### config.mk
export PLATFORM = asap7
export DESIGN_NAME = sr_latch_ctrl_flat
export DESIGN_NICKNAME = d
export VERILOG_FILES = /design/src/rtl/sr_latch_ctrl_if.sv /design/src/rtl/sr_latch_ctrl.sv /design/src/flat_wrapper.sv
export SDC_FILE = /design/constraint.sdc
export NUM_CORES = 1
export LEC_CHECK = 0
export ABC_AREA = 1
export ABC_CLOCK_PERIOD_IN_PS = 230
export BUFFER_PORTS_ARGS = -buffer_cell BUFx2_ASAP7_75t_R
export CAP_MARGIN = 20
export CORE_UTILIZATION = 44
export CORNER = TC
export CTS_CLUSTER_DIAMETER = 50
export DETAILED_ROUTE_END_ITERATION = 8
export GPL_ROUTABILITY_DRIVEN = 1
export GPL_TIMING_DRIVEN = 0
export PLACE_DENSITY = 0.73
export SLEW_MARGIN = 5
export SYNTH_ARGS = -nofsm -noshare
export SYNTH_HDL_FRONTEND = slang
export SYNTH_SLANG_ARGS = --single-unit
export TNS_END_PERCENT = 5
### constraint.sdc
# times in ps, capacitances in fF
create_clock -name i_clk -period 230 [get_ports i_clk]
set_input_delay 11.5 -clock i_clk [delete_from_list [all_inputs] [get_ports i_clk]]
set_output_delay 11.5 -clock i_clk [all_outputs]
set_load 1 [all_outputs]
### src/rtl/sr_latch_ctrl_if.sv
// Signal bundle between a set/reset requester and the SR latch sequencer.
// The master side owns requests and latch read-back; the slave side is the sequencer.
interface sr_latch_ctrl_if;
  logic set_req;
  logic rst_req;
  logic q;
  logic not_q;
  logic en;
  logic s;
  logic r;
  logic ack;
  logic err;
  logic busy;
  logic last_op;

  modport master (
    output set_req, rst_req, q, not_q,
    input  en, s, r, ack, err, busy, last_op
  );

  modport slave (
    input  set_req, rst_req, q, not_q,
    output en, s, r, ack, err, busy, last_op
  );
endinterface

### src/rtl/sr_latch_ctrl.sv
// Sequences glitch-free write cycles (setup, enable pulse, hold, read-back) into one
// gated SR latch, arbitrating set/reset requests and flagging read-back mismatches.
module sr_latch_ctrl #(
  parameter int unsigned SetupCycles = 1,
  parameter int unsigned PulseCycles = 2,
  parameter int unsigned HoldCycles  = 1
) (
  input  logic           i_clk,
  input  logic           i_rst,
  sr_latch_ctrl_if.slave io_bus
);

  typedef enum logic [2:0] {StIdle, StSetup, StPulse, StHold, StCheck} state_e;

  localparam logic [7:0] SetupLoad = 8'(SetupCycles - 1);
  localparam logic [7:0] PulseLoad = 8'(PulseCycles - 1);
  localparam logic [7:0] HoldLoad  = 8'(HoldCycles - 1);

  state_e     r_state;
  logic [7:0] r_cnt;
  logic       r_op;
  logic       r_last_op;
  logic       r_en;
  logic       r_s;
  logic       r_r;
  logic       r_ack;
  logic       r_err;
  logic       r_busy;

  logic       w_any_req;
  logic       w_grant_op;
  logic [1:0] w_expect;
  logic       w_readback_bad;

  always_comb begin
    w_any_req  = io_bus.set_req | io_bus.rst_req;
    // On a tie, alternate away from the previous operation.
    w_grant_op = (io_bus.set_req & io_bus.rst_req) ? ~r_last_op : io_bus.set_req;
    w_expect   = r_op ? 2'b10 : 2'b01;
    // Case inequality so an undriven or X latch output also counts as a failure.
    w_readback_bad = ({io_bus.q, io_bus.not_q} !== w_expect);
  end

  always_ff @(posedge i_clk) begin
    if (i_rst) begin
      r_state   <= StIdle;
      r_cnt     <= '0;
      r_op      <= 1'b0;
      r_last_op <= 1'b1;
      r_en      <= 1'b0;
      r_s       <= 1'b0;
      r_r       <= 1'b0;
      r_ack     <= 1'b0;
      r_err     <= 1'b0;
      r_busy    <= 1'b0;
    end else begin
      case (r_state)
        StIdle: begin
          if (w_any_req) begin
            r_state   <= StSetup;
            r_cnt     <= SetupLoad;
            r_op      <= w_grant_op;
            r_last_op <= w_grant_op;
            r_err     <= 1'b0;
            r_s       <= w_grant_op;
            r_r       <= ~w_grant_op;
            r_busy    <= 1'b1;
          end
        end
        StSetup: begin
          if (r_cnt == 8'd0) begin
            r_state <= StPulse;
            r_cnt   <= PulseLoad;
            r_en    <= 1'b1;
          end else begin
            r_cnt <= r_cnt - 8'd1;
          end
        end
        StPulse: begin
          if (r_cnt == 8'd0) begin
            r_state <= StHold;
            r_cnt   <= HoldLoad;
            r_en    <= 1'b0;
          end else begin
            r_cnt <= r_cnt - 8'd1;
          end
        end
        StHold: begin
          if (r_cnt == 8'd0) begin
            r_state <= StCheck;
            r_s     <= 1'b0;
            r_r     <= 1'b0;
            r_ack   <= 1'b1;
          end else begin
            r_cnt <= r_cnt - 8'd1;
          end
        end
        StCheck: begin
          r_state <= StIdle;
          r_ack   <= 1'b0;
          r_busy  <= 1'b0;
          r_err   <= w_readback_bad;
        end
        default: begin
          r_state <= StIdle;
          r_en    <= 1'b0;
          r_s     <= 1'b0;
          r_r     <= 1'b0;
          r_ack   <= 1'b0;
          r_busy  <= 1'b0;
        end
      endcase
    end
  end

  assign io_bus.en      = r_en;
  assign io_bus.s       = r_s;
  assign io_bus.r       = r_r;
  assign io_bus.ack     = r_ack;
  assign io_bus.err     = r_err;
  assign io_bus.busy    = r_busy;
  assign io_bus.last_op = r_last_op;

endmodule
### src/flat_wrapper.sv
// flat-port wrapper written by rule: the top's interface ports become plain ports
module sr_latch_ctrl_flat 
#(
  parameter int unsigned SetupCycles = 1,
  parameter int unsigned PulseCycles = 2,
  parameter int unsigned HoldCycles  = 1
)
  (i_clk, i_rst, io_bus_set_req, io_bus_rst_req, io_bus_q, io_bus_not_q, io_bus_en, io_bus_s, io_bus_r, io_bus_ack, io_bus_err, io_bus_busy, io_bus_last_op);
  sr_latch_ctrl_if io_bus_i ();
  input  logic i_clk;
  input  logic i_rst;
  input wire logic [$bits(io_bus_i.set_req)-1:0] io_bus_set_req;
  input wire logic [$bits(io_bus_i.rst_req)-1:0] io_bus_rst_req;
  input wire logic [$bits(io_bus_i.q)-1:0] io_bus_q;
  input wire logic [$bits(io_bus_i.not_q)-1:0] io_bus_not_q;
  output wire logic [$bits(io_bus_i.en)-1:0] io_bus_en;
  output wire logic [$bits(io_bus_i.s)-1:0] io_bus_s;
  output wire logic [$bits(io_bus_i.r)-1:0] io_bus_r;
  output wire logic [$bits(io_bus_i.ack)-1:0] io_bus_ack;
  output wire logic [$bits(io_bus_i.err)-1:0] io_bus_err;
  output wire logic [$bits(io_bus_i.busy)-1:0] io_bus_busy;
  output wire logic [$bits(io_bus_i.last_op)-1:0] io_bus_last_op;
  assign io_bus_i.set_req = io_bus_set_req;
  assign io_bus_i.rst_req = io_bus_rst_req;
  assign io_bus_i.q = io_bus_q;
  assign io_bus_i.not_q = io_bus_not_q;
  assign io_bus_en = io_bus_i.en;
  assign io_bus_s = io_bus_i.s;
  assign io_bus_r = io_bus_i.r;
  assign io_bus_ack = io_bus_i.ack;
  assign io_bus_err = io_bus_i.err;
  assign io_bus_busy = io_bus_i.busy;
  assign io_bus_last_op = io_bus_i.last_op;
  sr_latch_ctrl #(.SetupCycles(SetupCycles), .PulseCycles(PulseCycles), .HoldCycles(HoldCycles)) u_core (.i_clk(i_clk), .i_rst(i_rst), .io_bus(io_bus_i));
endmodule
### asap7_excerpts/config.mk
# From asap7/config.mk (excerpt)
# A value set with ?= is a default, which the design's own settings replace.
export DONT_USE_CELLS          = *x1p*_ASAP7* *xp*_ASAP7*
export DONT_USE_CELLS          += SDF* ICG*
export IO_PLACER_H             ?= M4
export IO_PLACER_V             ?= M5
export MIN_ROUTING_LAYER       ?= M2
export MIN_CLK_ROUTING_LAYER   ?= M4
export MAX_ROUTING_LAYER       ?= M7
### asap7_excerpts/tech.lef
# From asap7/lef/asap7_tech_1x_201209.lef (excerpt)
LAYER M2
  TYPE ROUTING ;
  DIRECTION HORIZONTAL ;
  WIDTH 0.018 ;
  PITCH 0.045 0.036 ;
END M2
LAYER M3
  TYPE ROUTING ;
  DIRECTION VERTICAL ;
  PITCH 0.036 ;
  WIDTH 0.018 ;
END M3
LAYER M4
  TYPE ROUTING ;
  DIRECTION HORIZONTAL ;
  PITCH 0.048 ;
  WIDTH 0.024 ;
END M4
LAYER M5
  TYPE ROUTING ;
  DIRECTION VERTICAL ;
  PITCH 0.048 ;
  WIDTH 0.024 ;
END M5
LAYER M6
  TYPE ROUTING ;
  DIRECTION HORIZONTAL ;
  PITCH 0.064 ;
  WIDTH 0.032 ;
END M6
LAYER M7
  TYPE ROUTING ;
  DIRECTION VERTICAL ;
  PITCH 0.064 ;
  WIDTH 0.032 ;
  TYPE ROUTING ;
  DIRECTION VERTICAL ;
END M7
# From asap7/lef/asap7sc7p5t_28_R_1x_220121a.lef (excerpt)
SITE asap7sc7p5t
  CLASS CORE ;
  SIZE 0.054 BY 0.270 ;
END asap7sc7p5t
### asap7_excerpts/setRC.tcl
# From asap7/setRC.tcl (excerpt)
# kohm/um and fF/um, for estimates until the routed wires are extracted.
set_layer_rc -layer M2 -resistance 4.62311E-02 -capacitance 1.84542E-01
set_layer_rc -layer M3 -resistance 3.63251E-02 -capacitance 1.53955E-01
set_layer_rc -layer M4 -resistance 2.03083E-02 -capacitance 1.89434E-01
set_layer_rc -layer M5 -resistance 1.93005E-02 -capacitance 1.71593E-01
set_layer_rc -layer M6 -resistance 1.18619E-02 -capacitance 1.76146E-01
set_layer_rc -layer M7 -resistance 1.25311E-02 -capacitance 1.47030E-01
set_wire_rc -signal -resistance 3.23151E-02 -capacitance 1.73323E-01
set_wire_rc -clock -resistance 5.13971E-02 -capacitance 1.44549E-01
### asap7_excerpts/cells.lib
/* Excerpt of the cell library that the flow read, with its values unchanged. Cells: for some kinds
   of gate, the type with the most instances after synthesis of the first run. It also covers part
   of the worst setup path after synthesis of the first run. Some of that path's arcs have their
   delay table, with only the index points near the path's slews and loads. Units and nominal
   conditions, the same in each file, are given once. Everything else is left out. */
/* asap7/lib/NLDM/asap7sc7p5t_AO_RVT_TT_nldm_211120.lib.gz */
library (asap7sc7p5t_AO_RVT_TT_nldm_211120) {
  delay_model : table_lookup;
  capacitive_load_unit (1,ff);
  leakage_power_unit : "1pW";
  time_unit : "1ps";
  voltage_unit : "1V";
  input_threshold_pct_fall : 50;
  input_threshold_pct_rise : 50;
  nom_temperature : 25;
  nom_voltage : 0.7;
  output_threshold_pct_fall : 50;
  output_threshold_pct_rise : 50;
  slew_lower_threshold_pct_fall : 10;
  slew_lower_threshold_pct_rise : 10;
  slew_upper_threshold_pct_fall : 90;
  slew_upper_threshold_pct_rise : 90;
  operating_conditions (PVT_0P7V_25C) {
    process : 1;
    temperature : 25;
    voltage : 0.7;
  }
  lu_table_template (delay_template_7x7_x1) {
    variable_1 : input_net_transition;
    variable_2 : total_output_net_capacitance;
  }
  cell (AOI21x1_ASAP7_75t_R) {
    area : 0.11664;
    leakage_power () {
      value : 126.959;
    }
    pin (Y) {
      direction : output;
      function : "(!A1 * !B) + (!A2 * !B)";
      timing () {
        related_pin : "A2";
        timing_sense : negative_unate;
        timing_type : combinational;
        cell_rise (delay_template_7x7_x1) {
          index_1 ("10, 20, 40, 80");
          index_2 ("2.88, 5.76, 11.52");
          values ( \
            "20.0967, 31.2791, 53.5571", \
            "22.8172, 33.9947, 56.2696", \
            "27.8388, 39.3208, 61.6117", \
            "35.4464, 48.9634, 72.4076" \
          );
        }
      }
    }
    pin (A1) {
      direction : input;
      capacitance : 1.11252;
    }
    pin (A2) {
      direction : input;
      capacitance : 0.963289;
    }
    pin (B) {
      direction : input;
      capacitance : 1.13437;
    }
  }
}
/* asap7/lib/NLDM/asap7sc7p5t_INVBUF_RVT_TT_nldm_220122.lib.gz */
library (asap7sc7p5t_INVBUF_RVT_TT_nldm_211120) {
  cell (INVx1_ASAP7_75t_R) {
    area : 0.04374;
    leakage_power () {
      value : 51.1588;
    }
    pin (Y) {
      direction : output;
      function : "!A";
    }
    pin (A) {
      direction : input;
      capacitance : 0.619928;
    }
  }
}
/* asap7/lib/NLDM/asap7sc7p5t_SEQ_RVT_TT_nldm_220123.lib */
library (asap7sc7p5t_SEQ_RVT_TT_nldm_220123) {
  lu_table_template (delay_template_7x7) {
    variable_1 : input_net_transition;
    variable_2 : total_output_net_capacitance;
  }
  cell (DFFHQNx1_ASAP7_75t_R) {
    area : 0.2916;
    leakage_power () {
      value : 229.737;
    }
    pin (QN) {
      direction : output;
      function : "IQN";
      timing () {
        related_pin : "CLK";
        timing_sense : non_unate;
        timing_type : rising_edge;
        cell_fall (delay_template_7x7) {
          index_1 ("5, 10");
          index_2 ("2.88, 5.76, 11.52");
          values ( \
            "58.9449, 71.3712, 92.0028", \
            "60.6831, 73.1098, 93.7363" \
          );
        }
      }
    }
    pin (CLK) {
      direction : input;
      capacitance : 0.474736;
    }
    pin (D) {
      direction : input;
      capacitance : 0.558822;
    }
    ff (IQN,IQNN) {
      clocked_on : "CLK";
      next_state : "!D";
    }
  }
}
/* asap7/lib/NLDM/asap7sc7p5t_SIMPLE_RVT_TT_nldm_211120.lib.gz */
library (asap7sc7p5t_SIMPLE_RVT_TT_nldm_211120) {
  lu_table_template (delay_template_7x7_x1) {
    variable_1 : input_net_transition;
    variable_2 : total_output_net_capacitance;
  }
  cell (AND2x4_ASAP7_75t_R) {
    area : 0.1458;
    pin (Y) {
      direction : output;
      function : "(A * B)";
      timing () {
        related_pin : "B";
        timing_sense : positive_unate;
        timing_type : combinational;
        cell_rise (delay_template_7x7_x1) {
          index_1 ("20, 40, 80, 160");
          index_2 ("2.88, 5.76");
          values ( \
            "23.3771, 26.9482", \
            "28.2726, 31.9331", \
            "34.775, 38.4717", \
            "43.2358, 47.1337" \
          );
        }
      }
    }
    pin (A) {
      direction : input;
      capacitance : 1.02282;
    }
    pin (B) {
      direction : input;
      capacitance : 0.986417;
    }
  }
  cell (AND3x2_ASAP7_75t_R) {
    area : 0.10206;
    pin (Y) {
      direction : output;
      function : "(A * B * C)";
      timing () {
        related_pin : "A";
        timing_sense : positive_unate;
        timing_type : combinational;
        cell_rise (delay_template_7x7_x1) {
          index_1 ("5, 10");
          index_2 ("1.44, 2.88");
          values ( \
            "26.8962, 31.1326", \
            "28.2226, 32.5626" \
          );
        }
      }
    }
    pin (A) {
      direction : input;
      capacitance : 0.590458;
    }
    pin (B) {
      direction : input;
      capacitance : 0.550805;
    }
    pin (C) {
      direction : input;
      capacitance : 0.584114;
    }
  }
  cell (NAND2x1_ASAP7_75t_R) {
    area : 0.08748;
    leakage_power () {
      value : 91.2355;
    }
    pin (Y) {
      direction : output;
      function : "(!A) + (!B)";
      timing () {
        related_pin : "A";
        timing_sense : negative_unate;
        timing_type : combinational;
        cell_rise (delay_template_7x7_x1) {
          index_1 ("20, 40, 80, 160");
          index_2 ("0.72, 1.44, 2.88");
          values ( \
            "15.7507, 18.7545, 24.5881", \
            "21.3315, 25.3203, 32.1452", \
            "29.1912, 34.8475, 43.9521", \
            "40.4332, 48.1528, 60.5689" \
          );
        }
      }
    }
    pin (A) {
      direction : input;
      capacitance : 0.990183;
    }
    pin (B) {
      direction : input;
      capacitance : 0.990331;
    }
  }
  cell (NOR2x1_ASAP7_75t_R) {
    area : 0.08748;
    leakage_power () {
      value : 82.0628;
    }
    pin (Y) {
      direction : output;
      function : "(!A * !B)";
      timing () {
        related_pin : "B";
        timing_sense : negative_unate;
        timing_type : combinational;
        cell_fall (delay_template_7x7_x1) {
          index_1 ("10, 20, 40");
          index_2 ("0.72, 1.44, 2.88");
          values ( \
            "9.06089, 11.5417, 16.4448", \
            "11.6821, 14.8341, 19.867", \
            "15.2783, 19.5744, 26.2043" \
          );
        }
      }
    }
    pin (A) {
      direction : input;
      capacitance : 1.00136;
    }
    pin (B) {
      direction : input;
      capacitance : 1.01718;
    }
  }
}
# ---- Yosys cells after proc, flatten, opt, wreduce, memory -nomap -nowiden
# Cells that the tools add are included.
dict set report word_totals {
  register_bits 19
  input_bits 6
  output_inout_bits 7
  elab_cells 69
}
dict set report op_classes {
  add_sub_neg 1
  eq_ne 10
  n_mux 24
  bitwise_logic 8
  n_reduce_logical 16
}
# operator count
set ops {}
lappend ops {{$mux 8} 4}
lappend ops {{$pmux 8 s4} 1}
lappend ops {{$mux 3} 4}
lappend ops {{$pmux 3 s4} 1}
lappend ops {{$reduce_or 3->1} 4}
lappend ops {{$pmux 1 s3} 3}
lappend ops {{$reduce_and 3->1} 3}
lappend ops {{$logic_not 8->1} 1}
lappend ops {{$ne 2x1->1 const B} 4}
lappend ops {{$reduce_and 2->1} 4}
lappend ops {{$sub 8x1->8 const B} 1}
lappend ops {{$mux 1} 7}
lappend ops {{$eq 3x2->1 const B} 2}
lappend ops {{$not 1->1} 6}
lappend ops {{$pmux 1 s2} 3}
lappend ops {{$reduce_and 4->1} 1}
lappend ops {{$reduce_bool 4->1} 1}
lappend ops {{$eq 3x1->1 const B} 1}
lappend ops {{$eq 3x3->1 const B} 1}
lappend ops {{$logic_not 3->1} 1}
lappend ops {{$mux 2} 1}
lappend ops {{$ne 2x2->1 const B} 1}
lappend ops {{$nex 2x2->1} 1}
lappend ops {{$reduce_bool 2->1} 1}
lappend ops {{other kinds (2)} 2}

# ---- Depth between registers and ports, before layout
# Gate-level depths: netlist of the first run.
dict set report depth {
  word_depth 5
  depth_mapped 8
  mapped_depth_nobuf 8
}

# ---- Worst setup path before layout of the first run
# No wires, ideal clock.
dict set report synth_path {
  path_kind {register to register}
  startpoint {register u_core.r_state[2]}
  endpoint {register u_core.r_state[2]}
  setup_ps 20.2
  t_arrival_ps 227.1
  required_ps 209.8
  path_slack_ps -17.2
  path_stages_with_launch 6
  n_path_buf 0
  period_less_slack_ps 247.2
  path_cell_list {DFFHQNx1 NAND2x1 NOR2x1 AOI21x1 AND2x4 AND3x2}
}
dict set report synth_via {
  elab_chain_len 3
  word_cells_on_any_way 10
  classes_between {eq/ne (7); mux (1); reduce/logical (2)}
}
# element line_no
set synth_rtl {}
lappend synth_rtl {{from (decl)} sr_latch_ctrl.sv:19} ;# state_e r_state;
lappend synth_rtl {{from (signal assigned)} sr_latch_ctrl.sv:46} ;# r_state <= StIdle;
lappend synth_rtl {{from (signal assigned)} sr_latch_ctrl.sv:60} ;# r_state <= StSetup;
lappend synth_rtl {{from (signal assigned)} sr_latch_ctrl.sv:72} ;# r_state <= StPulse;
lappend synth_rtl {{$eq 3x2->1, or another cell as far along} sr_latch_ctrl.sv:57} ;# case (r_state)
lappend synth_rtl {{$ne 2x1->1 (no line)} --}
lappend synth_rtl {{$reduce_and 4->1 (no line)} --}
# Several ways; a longest one is shown, not always the timed one.
# A chain may end at the register's enable or synchronous reset.

# ---- Final worst setup path of the first run
dict set report layout_path {
  startpoint {register u_core.r_state[1]}
  endpoint {register u_core.r_cnt[5]}
}
dict set report layout_via {
  elab_chain_len 3
  word_cells_on_any_way 9
  classes_between {eq/ne (5); mux (1); reduce/logical (3)}
}
# element line_no
set layout_rtl {}
lappend layout_rtl {{$eq 3x2->1, or another cell as far along} sr_latch_ctrl.sv:57}
lappend layout_rtl {{$ne 2x2->1 (no line), or another cell as far along} --}
lappend layout_rtl {{$reduce_and 3->1 (no line)} --}
lappend layout_rtl {{to (signal assigned)} sr_latch_ctrl.sv:61} ;# r_cnt <= SetupLoad;
lappend layout_rtl {{to (signal assigned)} sr_latch_ctrl.sv:73} ;# r_cnt <= PulseLoad;
lappend layout_rtl {{to (signal assigned)} sr_latch_ctrl.sv:76} ;# r_cnt <= r_cnt - 8'd1;
lappend layout_rtl {{to (decl)} sr_latch_ctrl.sv:20} ;# logic [7:0] r_cnt;
# Several ways; a longest one is shown, not always the timed one.

# ---- Use of the excerpt's cells after synthesis of the first run
# lib_cell count total_area_um2
set synth_cell_usage {}
lappend synth_cell_usage {INVx1 27 1.181}
lappend synth_cell_usage {NAND2x1 21 1.837}
lappend synth_cell_usage {AOI21x1 20 2.333}
lappend synth_cell_usage {DFFHQNx1 19 5.540}
lappend synth_cell_usage {NOR2x1 12 1.050}
lappend synth_cell_usage {AND2x4 1 0.146}
lappend synth_cell_usage {AND3x2 1 0.102}
lappend synth_cell_usage {{types not in the excerpt (17)} 52 5.730}
lappend synth_cell_usage {total 153 17.919}

# ---- Slew, load and delay along the worst setup path after synthesis of the first run
# No wires, ideal clock.
dict set report synth_path_start {
  path_kind {register to register}
  launch_clock_arrival_ps 0.0
}
# lib_cell pins edge_in_out input_transition_ps fanout load_cap_fF arc_delay_ps t_out_ps
set synth_path_arcs {}
lappend synth_path_arcs {DFFHQNx1 {CLK -> QN} {rise -> fall} 0.0 4 7.04 74.2 74.2}
lappend synth_path_arcs {NAND2x1 {A -> Y} {fall -> rise} 61.1 2 2.12 34.1 108.3}
lappend synth_path_arcs {NOR2x1 {B -> Y} {rise -> fall} 37.0 3 2.67 24.3 132.7}
lappend synth_path_arcs {AOI21x1 {A2 -> Y} {fall -> rise} 26.5 7 6.61 39.0 171.7}
lappend synth_path_arcs {AND2x4 {B -> Y} {rise -> rise} 63.9 2 1.14 29.9 201.6}
lappend synth_path_arcs {AND3x2 {A -> Y} {rise -> rise} 9.7 1 0.56 25.5 227.1}
dict set report synth_capture {
  t_arrival_ps 227.1
  required_ps 209.8
  path_slack_ps -17.2
}

==> impl_metrics.json, run 1 <==
{
  "placed_wire_length_estimate_after_detailed_placement_um": 227,
  "io_pins": 13,
  "clkSinkCount": 19,
  "final.min_clock_period_ps": 236,
  "synth.ff_latch_count": 19,
  "p_sw_share_pct": 44.7,
  "postSynthCellCount": 153,
  "globalRouteOverflowTotal": 0,
  "cp_common_cell": "AOI21x1_ASAP7_75t_R",
  "start_kind": "flop",
  "drc": 0,
  "cts_root_buf": "BUFx2_ASAP7_75t_R",
  "initial_standard_cell_utilization_of_the_core_pct": 45.7,
  "min_period_over_period_pct": 103,
  "first_pass_grt_wire_length_um": 527,
  "count_of_buffers_from_port_buffering": 11,
  "worst_hold_path.num_cells": 4,
  "finalSetupViolations": 11,
  "vias_per_inst": 5.34,
  "p_comb_share_pct": 67.3,
  "crit_path_end_kind": "flop",
  "power_per_cell_area_nw_per_um2": 29900,
  "final.hold.worst_slack_ps": 3.94,
  "postSynthNetCount": 159,
  "ys_seq_area_share_pct": 30.9,
  "synth.distinct_cells": 24,
  "timing.critical_path.max_delay_family": "flip-flops",
  "synth-warning-count": 1,
  "cap_viol_max_count": 0,
  "power_report.internal_total_mw": 0.374,
  "antenna_violating_nets_post_route": 0,
  "area_growth_pct": 25.9,
  "outcome": "finished with violations",
  "drt_first_iter_violations": 3,
  "dr_wl_m3_um": 173,
  "largest_reg_flops": 8,
  "cp_data_arrival_time_ps": 269,
  "p_total_mw": 0.675,
  "achievable_frequency_mhz": 4230,
  "critPathBufInv": 3,
  "hold-path-endpoint": "u_core.io_bus.err$_SDFFE_PP0P_",
  "max_flop_register": "u_core.r_cnt",
  "logic_depth_of_the_worst_register_to_register_path": 9,
  "criticalPathCategory": "reg2reg",
  "drt_pass1_iterations": 2,
  "timing.hold.worst.class": "in2reg",
  "clock_tree.htree_level_count": 1,
  "cts_tree": "built",
  "area_of_the_mapped_netlist_um2": 17.9,
  "clock_power_share_pct": 7.2,
  "globalRouteTotalUtil_pct": 5.92,
  "largest_registers": "u_core.r_cnt (8), u_core.r_state (3)",
  "core_region_area_um2": 39.2,
  "crit-reg2reg-launch": "u_core.r_state[1]$_SDFFE_PP0P_",
  "dpl_cell_area_um2": 20.1,
  "power.switching_mw": 0.302,
  "insertion_delay_ps": 46,
  "syn_area_per_cell_um2": 0.117,
  "dr_total_vias": 1244,
  "gpl.final_weighted_congestion": 0.493,
  "worst_slew_margin_rel_pct": 79.2,
  "p_leak_nw": 20.1,
  "worst_clock_skew_ps": 3.28,
  "num-nets-final": 194,
  "row_cnt": 23,
  "die_height_um": 8.38,
  "regToRegSetupSlack_ps": -6,
  "power.sequential.fraction_pct": 25.5,
  "path_clk_slew_ps": 33,
  "grt_max_degree": 11,
  "violations_in_the_final_reports": "setup timing",
  "die_width_um": 8.38,
  "timing.critical_path.slowest_stage_cell": "DFFHQNx2_ASAP7_75t_R",
  "post-route-worst-setup-slack_ps": -6.47,
  "cts_max_path_buffers": 2,
  "cp-startpoint": "u_core.r_state[1]$_SDFFE_PP0P_",
  "worst_hold_startpoint": "io_bus_not_q",
  "design.die.area_um2": 70.2,
  "cpPeakStageDelay_ps": 80,
  "vdd_drop_max_v": 0.00786,
  "cp_max_fo": 8,
  "rsz0062_at_grt": "true",
  "hold_viol_final": 0,
  "finalWirelength_um": 309,
  "worstSetupPathDepth": 9,
  "antennaDiodeCount": 0,
  "m4_wirelength_um": 15,
  "count_of_final_max_slew_check_failures": 0,
  "drt-m2-wl_um": 108,
  "worst-slew-pin-transition_ps": 66.5,
  "avgRoutedWirePerCell_um": 1.33,
  "stdcell_area_um2": 22.6,
  "timing.critical_path.cells": "INVx2 > NAND2x2 > NOR2x2 > BUFx3 > AOI21x1 > BUFx6f > AOI21x1 > NAND2x1 > AOI21x1",
  "number_of_clock_buffers_inserted_by_tritoncts": 3,
  "timing.rr.end": "u_core.r_cnt[5]$_SDFFE_PP0P_",
  "first_global_vias": 1291,
  "required_arrival_time_at_the_worst_endpoint_ps": 263,
  "layout-drive-gt1-share_pct": 39.0
}
tightest hold or removal path: stages:
cell                 delay [ps]
BUFx2_ASAP7_75t_R            15
AO21x1_ASAP7_75t_R           14
AO21x1_ASAP7_75t_R           18
AOI21x1_ASAP7_75t_R           9
worst max path at each step:
stage                                endpoint  slack [ps]
6_report         u_core.r_cnt[5]$_SDFFE_PP0P_          -6
5_1_grt          u_core.r_cnt[5]$_SDFFE_PP0P_         -14
3_5_place_dp     u_core.r_cnt[5]$_SDFFE_PP0P_         -28
2_1_floorplan    u_core.r_cnt[5]$_SDFFE_PP0P_         -12
3_3_place_gp     u_core.r_cnt[7]$_SDFFE_PP0P_         -26
4_1_cts        u_core.r_state[0]$_SDFFE_PP0P_         -11
stage by stage:
stage,setup WS [ps],TNS (ps),instances,utilization [%]
after floorplan,-12.4,-129,153,-
after global placement,-25.6,-299,210,51.2
after detailed placement,-27.7,-334,210,51.2
after CTS,-11.3,-81.5,229,56.1
after global routing,-13.6,-140,233,57.5
final,-6.47,-41.4,233,57.5
final cells by class:
cell class / count / area, um2
Fill cell: 218 / 16.7
Multi-Input combinational cell: 100 / 10.8
Sequential cell: 19 / 5.57
Timing Repair Buffer: 30 / 2.62
Inverter: 30 / 1.44
Tap cell: 46 / 1.34
Buffer: 4 / 0.437
Clock buffer: 4 / 0.292
cell families (layout without fill, tap and decap cells):
| group | after synthesis | after routing | synth area share [%] |
|---|---|---|---|
| xor+xnor | 3 | 3 | 2.69 |
| compound gates | 42 | 42 | 25.2 |
| buf+inv | 34 | 68 | 10.5 |
| simple gates | 55 | 55 | 30.7 |
| flops | 19 | 19 | 30.9 |
Yosys cell counts:
cell type | instances | area (um2)
OR2x2_ASAP7_75t_R | 2 | 0.175
AO21x1_ASAP7_75t_R | 13 | 1.14
DFFHQNx1_ASAP7_75t_R | 19 | 5.54
NOR2x2_ASAP7_75t_R | 4 | 0.583
AOI21x1_ASAP7_75t_R | 20 | 2.33
OA21x2_ASAP7_75t_R | 4 | 0.408
AND3x2_ASAP7_75t_R | 1 | 0.102
NAND2x1_ASAP7_75t_R | 21 | 1.84
AND2x2_ASAP7_75t_R | 6 | 0.525
BUFx2_ASAP7_75t_R | 2 | 0.146
AO22x1_ASAP7_75t_R | 1 | 0.131
AND2x4_ASAP7_75t_R | 1 | 0.146
NOR2x1_ASAP7_75t_R | 12 | 1.05
AOI211x1_ASAP7_75t_R | 1 | 0.175
INVx8_ASAP7_75t_R | 1 | 0.146
OAI21x1_ASAP7_75t_R | 2 | 0.233
INVx2_ASAP7_75t_R | 2 | 0.117
XOR2x2_ASAP7_75t_R | 3 | 0.481
INVx1_ASAP7_75t_R | 27 | 1.18
NAND3x1_ASAP7_75t_R | 2 | 0.321
BUFx6f_ASAP7_75t_R | 2 | 0.292
AO21x2_ASAP7_75t_R | 1 | 0.102
NAND2x2_ASAP7_75t_R | 4 | 0.583
OR3x1_ASAP7_75t_R | 2 | 0.175
power groups by stage:
stage	combinational, mW	sequential, mW	clock (mW)
after floorplan	0.335	0.176	0
after global placement	0.370	0.177	0
after detailed placement	0.376	0.178	0
after CTS	0.439	0.172	0.0490
after global routing	0.476	0.174	0.0518
final	0.454	0.172	0.0487
metal layers:
metal / track usage (%) / vias up / part of all wire (%)
M7: 0 / - / 0
M6: 0 / 0 / 0
M5: 1.32 / 0 / 3.9
M4: 2.22 / 13 / 4.9
M3: 14.2 / 35 / 56
M2: 10.7 / 655 / 35
M1: - / 541 / -
repair_timing:
item	4_1_cts	5_1_grt
setup endpoints to repair	14	14
pin swaps	10	8
resized for setup	5	3
endpoints found under the hold margin	2	0
hold buffers	1	0
setup buffers	14	4
cells in the final DEF, fill, tap and decap left out, types with 2 or more instances in the layout:
cell type and instances:
DFFHQNx1_ASAP7_75t_R 17, NAND2x2_ASAP7_75t_R 7, BUFx3_ASAP7_75t_R 15, INVx1_ASAP7_75t_R 27, NAND3x1_ASAP7_75t_R 2, NOR2x2_ASAP7_75t_R 5
AOI21x1_ASAP7_75t_R 20, AND2x4_ASAP7_75t_R 3, OR3x1_ASAP7_75t_R 2, BUFx2_ASAP7_75t_R 18, XOR2x2_ASAP7_75t_R 3, OAI21x1_ASAP7_75t_R 2
NAND2x1_ASAP7_75t_R 18, OR2x2_ASAP7_75t_R 2, BUFx6f_ASAP7_75t_R 5, OA21x2_ASAP7_75t_R 4, AO21x1_ASAP7_75t_R 13, DFFHQNx2_ASAP7_75t_R 2
NOR2x1_ASAP7_75t_R 11, AND2x2_ASAP7_75t_R 4, INVx2_ASAP7_75t_R 2
Note: power is estimated with default switching activity, not from simulation.
==> inputs of run 2 (changes only) <==
--- a/config.mk
+++ b/config.mk
@@ -9,13 +9,12 @@
 export ABC_CLOCK_PERIOD_IN_PS = 230
 export BUFFER_PORTS_ARGS = -buffer_cell BUFx2_ASAP7_75t_R
 export CAP_MARGIN = 20
-export CORE_UTILIZATION = 44
+export CORE_UTILIZATION = 53
 export CORNER = TC
 export CTS_CLUSTER_DIAMETER = 50
 export DETAILED_ROUTE_END_ITERATION = 8
 export GPL_ROUTABILITY_DRIVEN = 1
-export GPL_TIMING_DRIVEN = 0
-export PLACE_DENSITY = 0.73
+export PLACE_DENSITY = 0.84
 export SLEW_MARGIN = 5
 export SYNTH_ARGS = -nofsm -noshare
 export SYNTH_HDL_FRONTEND = slang
==> run 2 against run 1 <==
  * The flow still finishes with violations (setup timing)
  * Total power increased by 11%
  * Sequential share of layout area decreased by 0.92 points
  * Global-route usage increased by 2.1 points
  * Flip-flop and latch count unchanged
  * Clock power increased by 2%
  * Worst setup slack got worse by 13 ps
  * Register-to-register slack got worse by 13 ps
  * First-iteration DRC count increased to 6.0 times the previous value
  * Via count increased by 9.7%
  * Wire length increased by 14%
  * Cell count increased by 3.4%
  * Core utilization increased by 14 points
  * Critical path type unchanged
  * Largest power group unchanged
==> impl_metrics.json, run 2 (synthesis gave the netlist of run 1 again) <==
{
  "outcome": "finished with violations",
  "violations_in_the_final_reports": "setup timing",
  "timing.critical_path.cells": "NAND2x2 > NOR2x2 > BUFx6f > NAND2x2 > NOR2x2 > AOI21x1 > BUFx6f > NAND2x1 > AOI21x1",
  "power.switching_mw": 0.322,
  "initial_standard_cell_utilization_of_the_core_pct": 54.7,
  "grt_max_degree": 11,
  "min_period_over_period_pct": 108,
  "antennaDiodeCount": 0,
  "setup-tns-final_ps": -164,
  "dr_total_vias": 1365,
  "die_height_um": 7.81,
  "power_report.internal_total_mw": 0.427,
  "post-route-worst-setup-slack_ps": -19.2,
  "p_sw_share_pct": 43.0,
  "placed_wire_length_estimate_after_detailed_placement_um": 252,
  "area_growth_pct": 30.4,
  "clkSinkCount": 19,
  "vdd_drop_max_v": 0.0166,
  "layout_commonest_cell": "INVx1_ASAP7_75t_R",
  "final.hold.worst_slack_ps": 3.55,
  "start_kind": "flop",
  "globalRouteOverflowTotal": 0,
  "layout.cells.most_common_list": "INVx1_ASAP7_75t_R, BUFx3_ASAP7_75t_R, AOI21x1_ASAP7_75t_R, NAND2x1_ASAP7_75t_R",
  "worst-slew-pin-transition_ps": 50.8,
  "drt_first_iter_violations": 18,
  "crit_path_end_kind": "flop",
  "path_clk_slew_ps": 35,
  "layout-drive-gt1-share_pct": 41.7,
  "io_pins": 13,
  "count_of_final_max_slew_check_failures": 0,
  "insertion_delay_ps": 47,
  "timing.critical_path.max_delay_family": "simple AND/OR/NAND/NOR gates",
  "cts_max_path_buffers": 2,
  "final.min_clock_period_ps": 249,
  "clock_power_share_pct": 6.6,
  "cp_max_fo": 8,
  "rsz0062_at_grt": "true",
  "largest_registers": "u_core.r_cnt (8), u_core.r_state (3)",
  "criticalPathCategory": "reg2reg",
  "cp_data_arrival_time_ps": 285,
  "critPathBufInv": 2,
  "preCtsSetupSlack_ps": -12.9,
  "cpPeakStageDelay_ps": 69,
  "avgRoutedWirePerCell_um": 1.46,
  "count_of_buffers_from_port_buffering": 12,
  "first_global_vias": 1341,
  "hold_viol_final": 0,
  "post-route-util_pct": 71.3,
  "power_per_cell_area_nw_per_um2": 32000,
  "drc": 0,
  "timing.hold.worst.class": "in2reg",
  "max_flop_register": "u_core.r_cnt",
  "largest_reg_flops": 8,
  "core_region_area_um2": 32.8,
  "worst_clock_skew_ps": 3.74,
  "first_pass_grt_wire_length_um": 605,
  "drt_pass1_iterations": 3,
  "required_arrival_time_at_the_worst_endpoint_ps": 266,
  "cts_tree": "built",
  "achievable_frequency_mhz": 4010,
  "cts_root_buf": "BUFx2_ASAP7_75t_R",
  "design.die.area_um2": 61.1,
  "gpl.final_weighted_congestion": 0.506,
  "finalSetupViolations": 14,
  "vias_per_inst": 5.66,
  "number_of_clock_buffers_inserted_by_tritoncts": 3,
  "p_leak_nw": 21.5,
  "globalRouteTotalUtil_pct": 8.00,
  "power.sequential.fraction_pct": 22.8,
  "finalWirelength_um": 351,
  "antenna_violating_nets_post_route": 0,
  "row_cnt": 21,
  "clock_tree.htree_level_count": 1,
  "cap_viol_max_count": 0,
  "die_width_um": 7.81,
  "worst_slew_margin_rel_pct": 84.1,
  "timing.critical_path.slowest_stage_cell": "DFFHQNx1_ASAP7_75t_R",
  "num-nets-final": 206,
  "p_comb_share_pct": 70.6
}
run 2: cell count changes in the layout (fill, tap and decap cells not counted):
cell                  delta
NAND2x1_ASAP7_75t_R      +1
AND2x4_ASAP7_75t_R       -2
DFFHQNx1_ASAP7_75t_R     +1
NAND2x2_ASAP7_75t_R      -1
BUFx3_ASAP7_75t_R       +10
BUFx6f_ASAP7_75t_R       +2
NOR2x1_ASAP7_75t_R       +1
INVx2_ASAP7_75t_R        +1
NOR2x2_ASAP7_75t_R       -1
INVx1_ASAP7_75t_R        -1
AND2x2_ASAP7_75t_R       +2
DFFHQNx2_ASAP7_75t_R     -1
run 2: layout make-up:
class / count / area [um2]
inverters: 30 / 1.46
fillers: 142 / 9.39
flip-flops and latches: 19 / 5.55
repair buffers: 46 / 4.23
well taps: 42 / 1.22
multi-input cells: 100 / 10.6
clock buffers: 4 / 0.292
run 2: path summary, 6_finish.rpt:
check,slack [ps],from,end,depth (start not counted)
setup / recovery,-19,u_core.r_cnt[1]$_SDFFE_PP0P_,u_core.r_cnt[3]$_SDFFE_PP0P_,9
hold / removal,4,io_bus_not_q,u_core.io_bus.err$_SDFFE_PP0P_,4
setup reg to reg,-19,u_core.r_cnt[1]$_SDFFE_PP0P_,u_core.r_cnt[3]$_SDFFE_PP0P_,9
hold reg to reg,66,u_core.io_bus.r$_SDFFE_PP0P_,u_core.io_bus.r$_SDFFE_PP0P_,2
run 2: per-layer routing:
layer | track usage [%] | up-vias | wire (um)
M1 | - | 565 | -
M4 | 1.39 | 10 | 25
M5 | 2.23 | 0 | 6
M6 | 0 | 0 | 0
M7 | 0 | - | 0
M2 | 17.3 | 732 | 130
M3 | 17.8 | 58 | 188
run 2: tightest hold or removal path: stages:
cell and delay, ps:
BUFx2_ASAP7_75t_R 15, AO21x1_ASAP7_75t_R 15, AO21x1_ASAP7_75t_R 19, AOI21x1_ASAP7_75t_R 9
run 2: what timing repair did:
action / 4_1_cts / 5_1_grt
hold endpoints to repair: 6 / 2
setup buffers: 6 / 0
endpoints found under the setup margin: 14 / 14
hold buffers: 1 / 1
gates resized for setup: 2 / 1
cloned: 0 / 0
pin swaps: 9 / 5
run 2: power by group through the flow:
| stage | Clock (mW) | Sequential (mW) | Combinational [mW] |
|---|---|---|---|
| 2_1_floorplan | 0 | 0.176 | 0.335 |
| 3_3_place_gp | 0 | 0.175 | 0.462 |
| 3_5_place_dp | 0 | 0.176 | 0.471 |
| 4_1_cts | 0.0496 | 0.170 | 0.524 |
| 5_1_grt | 0.0521 | 0.172 | 0.551 |
| 6_report | 0.0497 | 0.171 | 0.529 |
run 2: metrics by stage:
step	power [mW]	instances	area, um2
2_1_floorplan	0.511	153	17.9
3_3_place_gp	0.637	229	22.2
3_5_place_dp	0.647	229	22.2
4_1_cts	0.744	240	23.3
5_1_grt	0.775	241	23.4
6_report	0.749	241	23.4
==> inputs of run 3 (changes only) <==
--- a/config.mk
+++ b/config.mk
@@ -8,13 +8,13 @@
 export ABC_AREA = 1
 export ABC_CLOCK_PERIOD_IN_PS = 230
 export BUFFER_PORTS_ARGS = -buffer_cell BUFx2_ASAP7_75t_R
-export CAP_MARGIN = 20
 export CORE_UTILIZATION = 53
 export CORNER = TC
 export CTS_CLUSTER_DIAMETER = 50
 export DETAILED_ROUTE_END_ITERATION = 8
 export GPL_ROUTABILITY_DRIVEN = 1
 export PLACE_DENSITY = 0.84
+export SETUP_SLACK_MARGIN = 15.0
 export SLEW_MARGIN = 5
 export SYNTH_ARGS = -nofsm -noshare
 export SYNTH_HDL_FRONTEND = slang
==> constraint.sdc (replaced) <==
# times in ps, capacitances in fF
create_clock -name i_clk -period 230 [get_ports i_clk]
set_input_delay 23 -clock i_clk [delete_from_list [all_inputs] [get_ports i_clk]]
set_output_delay 23 -clock i_clk [all_outputs]
set_load 1 [all_outputs]
==> run 3 against run 2 <==
  * The run still ends with setup timing unresolved
  * Non-clock buffer count is 2 lower
  * Total power shrank 4.4%
  * Flip-flop and latch count unchanged
  * Worst setup slack improved by 4.1 ps
  * Sequential share of layout area is 0.38 points higher
  * Critical path depth stayed put
  * Core utilization down 0.76 points
  * Combinational power decreased by 7.4%
  * Maximum frequency increased by 1.7%
  * Largest cell class unchanged
==> impl_metrics.json, run 3 (synthesis gave the netlist of run 1 again) <==
{
  "min_period_over_period_pct": 107,
  "achievable_frequency_mhz": 4080,
  "logic_depth_of_the_worst_register_to_register_path": 9,
  "die_height_um": 7.81,
  "crit_path_end": "u_core.r_state[0]$_SDFFE_PP0P_",
  "vias_per_inst": 5.48,
  "globalRouteOverflowTotal": 0,
  "power.sequential.fraction_pct": 24.7,
  "dr_wl_m3_um": 187,
  "crit_path_end_kind": "flop",
  "final.min_clock_period_ps": 245,
  "rsz0062_at_grt": "true",
  "cp-startpoint": "u_core.r_state[2]$_SDFFE_PP0P_",
  "post-route-util_pct": 70.6,
  "placed_cells": 227,
  "die_width_um": 7.81,
  "drt-m2-wl_um": 122,
  "dpl_cell_area_um2": 21.7,
  "largest_registers": "u_core.r_cnt (8), u_core.r_state (3)",
  "dr_total_vias": 1309,
  "cts_tree": "built",
  "first_pass_grt_wire_length_um": 544,
  "final-instance-count-excl-fill": 239,
  "power_report.internal_total_mw": 0.402,
  "cp_data_arrival_time_ps": 283,
  "drc": 0,
  "stdcell_area_um2": 23.1,
  "design.die.area_um2": 61.1,
  "count_of_buffers_from_port_buffering": 12,
  "globalRouteTotalUtil_pct": 7.02,
  "antennaDiodeCount": 0,
  "p_total_mw": 0.716,
  "p_comb_share_pct": 68.5,
  "start_kind": "flop",
  "drt_pass1_iterations": 4,
  "preCtsSetupSlack_ps": -17.8,
  "count_of_final_max_slew_check_failures": 0,
  "required_arrival_time_at_the_worst_endpoint_ps": 268,
  "core_region_area_um2": 32.8,
  "placed_wire_length_estimate_after_detailed_placement_um": 250,
  "hold_viol_final": 0,
  "final.hold.worst_slack_ps": 12.9,
  "cts_max_path_buffers": 2,
  "p_leak_nw": 21.0,
  "layout-drive-gt1-share_pct": 42.6,
  "clock_tree.htree_level_count": 1,
  "route.top_layer_used": "M5",
  "area_growth_pct": 29.0,
  "avgRoutedWirePerCell_um": 1.45,
  "worst_slew_margin_rel_pct": 72.9,
  "cts_root_buf": "BUFx2_ASAP7_75t_R",
  "worst_clock_skew_ps": 3.59,
  "crit-reg2reg-launch": "u_core.r_state[2]$_SDFFE_PP0P_",
  "setup-tns-final_ps": -130,
  "worst-slew-pin-transition_ps": 86.6,
  "io_pins": 13,
  "cap_viol_max_count": 0,
  "timing.rr.end": "u_core.r_state[0]$_SDFFE_PP0P_",
  "gpl.final_weighted_congestion": 0.502,
  "num-nets-final": 204,
  "clock_power_share_pct": 6.9,
  "post-route-worst-setup-slack_ps": -15.1,
  "drt_first_iter_violations": 14,
  "m4_wirelength_um": 30,
  "number_of_clock_buffers_inserted_by_tritoncts": 3,
  "insertion_delay_ps": 47,
  "p_sw_share_pct": 43.8,
  "finalWirelength_um": 346,
  "timing.hold.worst.class": "in2reg",
  "layout_commonest_cell": "BUFx3_ASAP7_75t_R",
  "path_clk_slew_ps": 34,
  "layout.cells.most_common_list": "BUFx3_ASAP7_75t_R, INVx1_ASAP7_75t_R, AOI21x1_ASAP7_75t_R, NAND2x1_ASAP7_75t_R, BUFx2_ASAP7_75t_R",
  "first_global_vias": 1336,
  "initial_standard_cell_utilization_of_the_core_pct": 54.7,
  "row_cnt": 21,
  "power_per_cell_area_nw_per_um2": 31000,
  "power.switching_mw": 0.314,
  "largest_reg_flops": 8,
  "outcome": "finished with violations",
  "vdd_drop_max_v": 0.0154,
  "violations_in_the_final_reports": "setup timing",
  "grt_max_degree": 11,
  "clkSinkCount": 19,
  "finalSetupViolations": 14,
  "antenna_violating_nets_post_route": 0,
  "max_flop_register": "u_core.r_cnt",
  "regToRegSetupSlack_ps": -15,
  "cp_max_fo": 6,
  "criticalPathCategory": "reg2reg"
}
## run 3: cell count changes in the layout (fill, tap and decap cells not counted)
cell and change:
AND2x2_ASAP7_75t_R -1, DFFHQNx2_ASAP7_75t_R +2, NAND2x1_ASAP7_75t_R -1, BUFx6f_ASAP7_75t_R -4, NAND2x2_ASAP7_75t_R +1, BUFx3_ASAP7_75t_R +3
BUFx2_ASAP7_75t_R -1, AND2x4_ASAP7_75t_R +1, DFFHQNx1_ASAP7_75t_R -2
## run 3: worst min-delay path by stage
stage / start / to / slack [ps] / cells after the start
after floorplan: io_bus_not_q / u_core.io_bus.err$_SDFFE_PP0P_ / 51 / 3
after global placement: i_rst / u_core.io_bus.err$_SDFFE_PP0P_ / 53 / 2
after detailed placement: i_rst / u_core.io_bus.r$_SDFFE_PP0P_ / 53 / 2
after CTS: i_rst / u_core.io_bus.err$_SDFFE_PP0P_ / 11 / 3
after global routing: i_rst / u_core.io_bus.en$_SDFFE_PP0P_ / 12 / 3
final: i_rst / u_core.io_bus.en$_SDFFE_PP0P_ / 13 / 3
## run 3: layer usage
metal,GRT usage (%),vias up
M6,0,0
M5,2.09,0
M2,14.5,687
M7,0,-
M4,2.22,7
M1,-,561
M3,15.3,54
## run 3: power groups by stage
stage,logic (mW),registers [mW],clock network (mW)
after floorplan,0.335,0.176,0
after global placement,0.436,0.179,0
after detailed placement,0.444,0.180,0
after CTS,0.454,0.176,0.0494
after global routing,0.510,0.178,0.0521
final,0.490,0.177,0.0491
## run 3: final cells by class
cell class                      instances  area, um2
Clock buffer                            4      0.292
Tap cell                               42       1.22
Fill cell                             150       9.64
Timing Repair Buffer                   44       3.83
Inverter                               30       1.46
Multi-Input combinational cell        100       10.7
Sequential cell                        19       5.58
## run 3: worst max-delay path, stage by stage, from the launching register on
cell                  delay (ps)
DFFHQNx2_ASAP7_75t_R          77
BUFx6f_ASAP7_75t_R            28
INVx8_ASAP7_75t_R              8
NOR2x2_ASAP7_75t_R            12
NAND2x2_ASAP7_75t_R           16
INVx2_ASAP7_75t_R              9
AOI21x1_ASAP7_75t_R           30
BUFx3_ASAP7_75t_R             28
NAND3x1_ASAP7_75t_R           11
AOI21x1_ASAP7_75t_R           13
## run 3: timing repair
item                                   CTS  global route
setup endpoints to repair               14            14
endpoints found under the hold margin    4             0
resized for setup                        3             6
hold buffers                             1             0
setup buffers                            2             5
pin swaps                                7            13
